**config.mk**
```make
export PLATFORM = asap7
export DESIGN_NAME = tocador_nota
export DESIGN_NICKNAME = d
export VERILOG_FILES = /design/src/rtl/tocador_nota.sv
export SDC_FILE = /design/constraint.sdc
export NUM_CORES = 1
export LEC_CHECK = 0
export ABC_AREA = 1
export BUFFER_PORTS_ARGS = -buffer_cell BUFx2_ASAP7_75t_R
export CAP_MARGIN = 20
export CORE_AREA = 1.2 1.2 7 7.2
export CORNER = BC
export CTS_BUF_LIST = BUFx4_ASAP7_75t_R BUFx8_ASAP7_75t_R
export DETAILED_ROUTE_END_ITERATION = 7
export DIE_AREA = 0 0 8.2 8.4
export PLACE_DENSITY = 0.62
export SKIP_CTS_REPAIR_TIMING = 1
export SKIP_LAST_GASP = 1
export SYNTH_ARGS = -nofsm -noshare
export SYNTH_HDL_FRONTEND = slang
export SYNTH_SLANG_ARGS = --single-unit
export TNS_END_PERCENT = 20
```
**constraint.sdc**
```tcl
# times in ps, capacitances in fF
create_clock -name clk -period 570 [get_ports clk]
set_input_delay 114 -clock clk [delete_from_list [all_inputs] [get_ports clk]]
set_output_delay 114 -clock clk [all_outputs]
set_load 3 [all_outputs]
```
**src/rtl/tocador_nota.sv**
```systemverilog
// Plays one word as a sequence of (nota, tom) notes from a fixed ROM over a ready/ok handshake.
// Optional 7-segment output is enabled by defining TOCADOR_NOTA_DISPLAY_EN.
module tocador_nota (
  input  logic       clk,
  input  logic       reset,
  input  logic       start,
  input  logic [1:0] tipo,
  input  logic       ready,
  output logic       ok,
  output logic [2:0] nota,
  output logic       tom,
  output logic       busy,
  output logic       done,
  output logic       err
`ifdef TOCADOR_NOTA_DISPLAY_EN
  ,
  output logic [6:0] display
`endif
);

  typedef enum logic [1:0] {
    IDLE = 2'd0,
    SEND = 2'd1,
    DONE = 2'd2,
    ERR  = 2'd3
  } state_t;

  state_t     state, state_nx;
  logic [2:0] idx, idx_nx;
  logic [1:0] tipo_q, tipo_nx;

  logic       ok_nx, tom_nx, busy_nx, done_nx, err_nx;
  logic [2:0] nota_nx;

  // Entries are {nota, tom}; index 5 is always the terminator.
  function automatic logic [3:0] rom(input logic [1:0] t, input logic [2:0] i);
    logic [3:0] e;
    e = 4'b0000;
    case (t)
      2'b01: case (i)
        3'd0: e = {3'b001, 1'b0};
        3'd1: e = {3'b010, 1'b0};
        3'd2: e = {3'b011, 1'b0};
        3'd3: e = {3'b100, 1'b0};
        3'd4: e = {3'b110, 1'b0};
        default: e = 4'b0000;
      endcase
      2'b10: case (i)
        3'd0: e = {3'b001, 1'b0};
        3'd1: e = {3'b011, 1'b0};
        3'd2: e = {3'b101, 1'b0};
        3'd3: e = {3'b110, 1'b0};
        3'd4: e = {3'b001, 1'b1};
        default: e = 4'b0000;
      endcase
      2'b11: case (i)
        3'd0: e = {3'b010, 1'b0};
        3'd1: e = {3'b100, 1'b0};
        3'd2: e = {3'b101, 1'b0};
        3'd3: e = {3'b110, 1'b0};
        3'd4: e = {3'b111, 1'b0};
        default: e = 4'b0000;
      endcase
      default: e = 4'b0000;
    endcase
    return e;
  endfunction

  always_ff @(posedge clk or posedge reset) begin
    if (reset) begin
      state  <= IDLE;
      idx    <= 3'd0;
      tipo_q <= 2'b00;
      ok     <= 1'b0;
      nota   <= 3'b000;
      tom    <= 1'b0;
      busy   <= 1'b0;
      done   <= 1'b0;
      err    <= 1'b0;
    end else begin
      state  <= state_nx;
      idx    <= idx_nx;
      tipo_q <= tipo_nx;
      ok     <= ok_nx;
      nota   <= nota_nx;
      tom    <= tom_nx;
      busy   <= busy_nx;
      done   <= done_nx;
      err    <= err_nx;
    end
  end

  // Outputs are derived from the next state so they appear registered on the same edge.
  always_comb begin
    state_nx = state;
    idx_nx   = idx;
    tipo_nx  = tipo_q;
    case (state)
      IDLE: begin
        if (start) begin
          tipo_nx  = tipo;
          idx_nx   = 3'd0;
          state_nx = (tipo != 2'b00) ? SEND : ERR;
        end
      end
      SEND: begin
        if (ready) begin
          if (idx == 3'd5) state_nx = DONE;
          else             idx_nx   = idx + 3'd1;
        end
      end
      DONE:    state_nx = IDLE;
      ERR:     state_nx = IDLE;
      default: state_nx = IDLE;
    endcase

    ok_nx   = (state_nx == SEND);
    busy_nx = (state_nx != IDLE);
    done_nx = (state_nx == DONE);
    err_nx  = (state_nx == ERR);
    if (ok_nx) {nota_nx, tom_nx} = rom(tipo_nx, idx_nx);
    else       {nota_nx, tom_nx} = 4'b0000;
  end

`ifdef TOCADOR_NOTA_DISPLAY_EN
  logic [6:0] display_nx;

  always_comb begin
    display_nx = 7'b1000000;
    if (ok_nx) begin
      case (nota_nx)
        3'd0: display_nx = 7'b0111111;
        3'd1: display_nx = 7'b0000110;
        3'd2: display_nx = 7'b1011011;
        3'd3: display_nx = 7'b1001111;
        3'd4: display_nx = 7'b1100110;
        3'd5: display_nx = 7'b1101101;
        3'd6: display_nx = 7'b1111101;
        3'd7: display_nx = 7'b0000111;
        default: display_nx = 7'b1000000;
      endcase
    end
  end

  always_ff @(posedge clk or posedge reset) begin
    if (reset) display <= 7'b0000000;
    else       display <= display_nx;
  end
`endif

endmodule

```
After elaboration in Yosys (flattened, before gate mapping). Index checks and enable logic that the tools add are counted.

Input bits: 6. Word-level logic and storage cells: 46. Output and inout port bits: 8. Flip-flop bits (word level): 15.

Eq/ne operators: 14. Reductions and logical operators: 5. Mux-type cells: 17. $add $sub $neg: 1.

Operator list (count): 4-bit one-hot mux with 5 select lines (3); 2-bit equality test (second input constant) (6); 2-bit 2-to-1 mux (6); 3-bit 2-to-1 mux (4); 4-bit one-hot mux with 3 select lines (1); 2-bit by 1-bit equality test with 1-bit output (second input constant) (3); 3-bit by 2-bit equality test with 1-bit output (second input constant) (2); 3-bit equality test (second input constant) (2); 2-bit one-hot mux with 3 select lines (1); 3-bit one-hot mux with 2 select lines (1); 2-bit nonzero test (2); 3-bit by 1-bit adder with 3-bit output (second input constant) (1); 3-bit by 1-bit equality test with 1-bit output (second input constant) (1); 3-bit zero test (1); 2-bit zero test (1); 2-bit OR reduction (1); 1-bit 2-to-1 mux (1).

Depth between registers and ports, before layout.
Word-level depth: 8. Mapped depth: 11. Mapped depth without buffers: 10.

Worst setup path before layout. Ideal clock, no wire load.

Kind: input to register. From: input start. To: register nota[0]. Required time: 554.9 ps. Path slack: 319.1 ps. Buffers on the path: 1. Cell stages on the path: 10. Data arrival time: 235.8 ps. Library setup time: 15.1 ps. Cells stage by stage: NAND2x1 NOR2x2 NAND2x1 OA21x2 BUFx4f AND2x2 INVx1 AOI21x1 OAI21x1 AOI21x1.

Elaborated cells between the ends (all ways): 20. Those cells by class: 8 x eq/ne; 11 x mux; 1 x reduce/logical.

RTL lines: from (decl) (line 6) `input logic start,`; 2-bit 2-to-1 mux (*) (line 100) `if (start) begin`; 2-bit 2-to-1 mux (*) (line 98) `case (state)`; named net tipo_nx[1] (line 30) `logic [1:0] tipo_q, tipo_nx;`; 2-bit equality test / 2-bit by 1-bit equality test with 1-bit output (equally long branches) (line 39) `case (t)`; 4-bit one-hot mux with 3 select lines (*) (line 39); 3-bit 2-to-1 mux (*) (line 121) `if (ok_nx) {nota_nx, tom_nx} = rom(tipo_nx, idx_nx);`; named net nota_nx[0] (line 33) `logic [2:0] nota_nx;`; to (signal assigned) (line 85) `nota <= nota_nx;`; to (decl) (line 10) `output logic [2:0] nota,`.

The timed path passes the listed nets; every way through them passes the cells marked *.

Final worst setup path.
From: input start. To: register nota[2].

Word-level cells in the longest chain between the ends: 6. Elaborated cells between the ends (all ways): 20. Those cells by class: 8 x eq/ne; 11 x mux; 1 x reduce/logical.

Ends and longest elaborated chain: 3-bit 2-to-1 mux (*) (line 100); 3-bit one-hot mux with 2 select lines (*) (line 98); named net idx_nx[1] (line 29) `logic [2:0] idx, idx_nx;`; 3-bit equality test, or another cell as far along (line 40, 48, 56); 4-bit one-hot mux with 5 select lines (on tied branches) (line 56, 40, 48); 4-bit one-hot mux with 3 select lines (*) (line 39); 3-bit 2-to-1 mux (*) (line 121); named net nota_nx[2] (line 33).

Marked as above.

==> flow_summary.json <==
{
  "core_area_um2": 32.46,
  "drc": 0,
  "cp_top_family": "compound AO/OA/AOI/OAI gates",
  "min_period_ps": 237.1,
  "via_per_inst": 4.795,
  "area_growth_pct": 20.66,
  "place_inst": 172,
  "grt_pass1_vias": 787,
  "cts_tree": "built",
  "setup-violations-final": 0,
  "fillers": 184,
  "postLayoutCoreUtil": 0.5274,
  "routedWlPerCell_um": 1.091,
  "grt_max_degree": 16,
  "start_util": 0.4371,
  "fin_nets": 141,
  "run_status": "completed",
  "die_area_um2": 68.88,
  "io_buffers": 13,
  "grt_pass1_wl_um": 320,
  "ioPinCount": 14,
  "holdCritPathClass": "register to register",
  "wl_m4_um": 8,
  "ant_nets": 0,
  "cp_max_fo": 6,
  "slew_headroom": 0.7116,
  "finalCritPeriodShare": 0.4159,
  "critPathKind": "input port to register",
  "die_w_um": 8.200,
  "required_ps": 593,
  "worstMarginPinSlew_ps": 92.28,
  "wl_m3_um": 103,
  "design_area_um2": 17.12,
  "gp_congestion": 0.4681,
  "first_pass_iters": 2,
  "rsz0062_at_grt": "no",
  "hpwl_um": 166.9,
  "ys_types": 25,
  "synthCells": 105,
  "p_per_area_nw_per_um2": 15190,
  "cpPeakStageDelay_ps": 26,
  "ys_seq_elements": 15,
  "yosys_warnings": 1,
  "cpMostUsedCell": "OAI21x1",
  "whs_ps": 40.35,
  "drive_gt1_frac": 0.3060,
  "post-place-ws_ps": 295.4,
  "wirelength_um": 192,
  "crit_chain": "BUFx2 -> INVx1 -> NAND2x1 -> NAND2x1 -> NAND2x1 -> OAI21x1 -> OAI21x1 -> AND2x2 -> OAI21x1 -> OAI21x1",
  "fin_cells": 176,
  "path_buf_inv": 2,
  "clk_pin_slew_ps": 14,
  "worstPathArrival_ps": 260,
  "numCtsBuffers": 3,
  "htreeDepth": 1,
  "clk-insertion-delay-late_ps": 37,
  "diodes": 0,
  "root_buffer": "BUFx4",
  "clock_sinks": 15,
  "crit_path_start_kind": "input port",
  "dpl-instance-area_um2": 16.71,
  "crit_path_end_kind": "register",
  "die_y_um": 8.400,
  "tns_ps": 0,
  "clock_path_buffers": 2,
  "setup_ws_ps": 332.9,
  "synth_area_um2": 14.19,
  "p_leak_nw": 8.343,
  "drt_iter0_markers": 45,
  "finalPower_mw": 0.2600,
  "grt_use_total": 0.03730,
  "grt_overflow_total": 0,
  "top_layer": "M5",
  "clock.fmax_mhz": 4218,
  "wl_m2_um": 70,
  "vias": 844,
  "syn_area_per_cell_um2": 0.1351,
  "seq_area_frac_synth": 0.4008,
  "slowest_stage": "OAI21x1",
  "hold_viol_final": 0,
  "rows": 21,
  "irDropWorstVdd_mv": 7.097,
  "skew_ps": 1.621,
  "cap_violations": 0,
  "slew_violations": 0
}
[Yosys cell counts]
cell type / instances / area share
INVx1: 20 / 0.062
DFFASRHQNx1: 15 / 0.40
NAND2x1: 11 / 0.068
NOR2x1: 8 / 0.049
OAI21x1: 8 / 0.066
AOI21x1: 7 / 0.058
INVx2: 6 / 0.025
NAND2x2: 4 / 0.041
NAND3x1: 4 / 0.045
NOR2x2: 4 / 0.041
AND2x2: 3 / 0.018
AND2x4: 2 / 0.021
AND4x1: 1 / 0.0072
AND4x2: 1 / 0.0082
AO21x1: 1 / 0.0062
BUFx4f: 1 / 0.0082
BUFx6f: 1 / 0.010
INVx5: 1 / 0.0072
NOR3x1: 1 / 0.011
OA21x2: 1 / 0.0072
OR2x2: 1 / 0.0062
OR4x1: 1 / 0.0072
TIEHIx1: 1 / 0.0031
XOR2x1: 1 / 0.012
XOR2x2: 1 / 0.011
[registers in the layout, summed over array words and instances (netlist names)]
signal	count
ok	1
state	2
done	1
nota	3
idx	3
tom	1
busy	1
err	1
tipo_q	2
[report_power, final]
part	internal (mW)	total (mW)	switching [mW]	leakage [nW]
logic	0.0603	0.163	0.103	6.35
clock network	0.0167	0.0289	0.0122	0.304
registers	0.0556	0.0680	0.0125	1.69
[kinds of logic (layout without fill, tap and decap cells)]
group / Yosys count / count (layout) / synth area share
buffers and inverters: 29 / 44 / 0.1120
and+or+nand+nor: 41 / 41 / 0.3237
xor gates and xnor gates: 2 / 2 / 0.02364
other: 1 / 15 / 0.003083
AOI/OAI and AO/OA: 17 / 17 / 0.1367
DFF: 15 / 15 / 0.4008
[per-layer routing]
metal / up-vias / GRT usage
M7: - / 0
M6: 0 / 0
M5: 0 / 0.01834
M4: 15 / 0.01131
M3: 27 / 0.08039
M2: 448 / 0.07239
M1: 354 / -
[worst paths after layout]
check	start	endpoint	slack (ps)	cells after the start
worst min-delay path	tipo_q[0]	tipo_q[0]	40	1
max in group asynchronous	reset	tom	458	2
worst max register to register	idx[0]	nota[2]	349	9
worst min register to register	tipo_q[0]	tipo_q[0]	40	1
worst max-delay path	start	nota[2]	333	10
min in group asynchronous	reset	tipo_q[1]	96	2
[final cells by class]
| class | instances | area [µm²] | area share |
|---|---|---|---|
| Multi-Input combinational cell | 60 | 6.867 | 0.4012 |
| Tap cell | 42 | 1.225 | 0.07155 |
| Timing Repair Buffer | 13 | 0.9477 | 0.05537 |
| Clock buffer | 4 | 0.4082 | 0.02385 |
| Inverter | 27 | 1.327 | 0.07751 |
| Sequential cell | 15 | 5.686 | 0.3322 |
| Tie cell | 15 | 0.6561 | 0.03833 |
[cells in the final DEF, fill, tap and decap left out]
cell / synthesis / final
BUFx4: 0 / 4
DFFASRHQNx1: 15 / 15
NOR2x1: 8 / 8
XOR2x1: 1 / 1
NAND3x1: 4 / 4
INVx2: 6 / 6
XOR2x2: 1 / 1
TIEHIx1: 1 / 15
AND2x4: 2 / 2
AOI21x1: 7 / 7
NOR2x2: 4 / 4
AND2x2: 3 / 3
OR2x2: 1 / 1
NAND2x1: 11 / 11
INVx5: 1 / 1
AO21x1: 1 / 1
NAND2x2: 4 / 4
AND4x1: 1 / 1
OAI21x1: 8 / 8
BUFx2: 0 / 13
AND4x2: 1 / 1
INVx1: 20 / 20
NOR3x1: 1 / 1
OA21x2: 1 / 1
OR4x1: 1 / 1
Note: power is estimated with default switching activity, not from simulation.
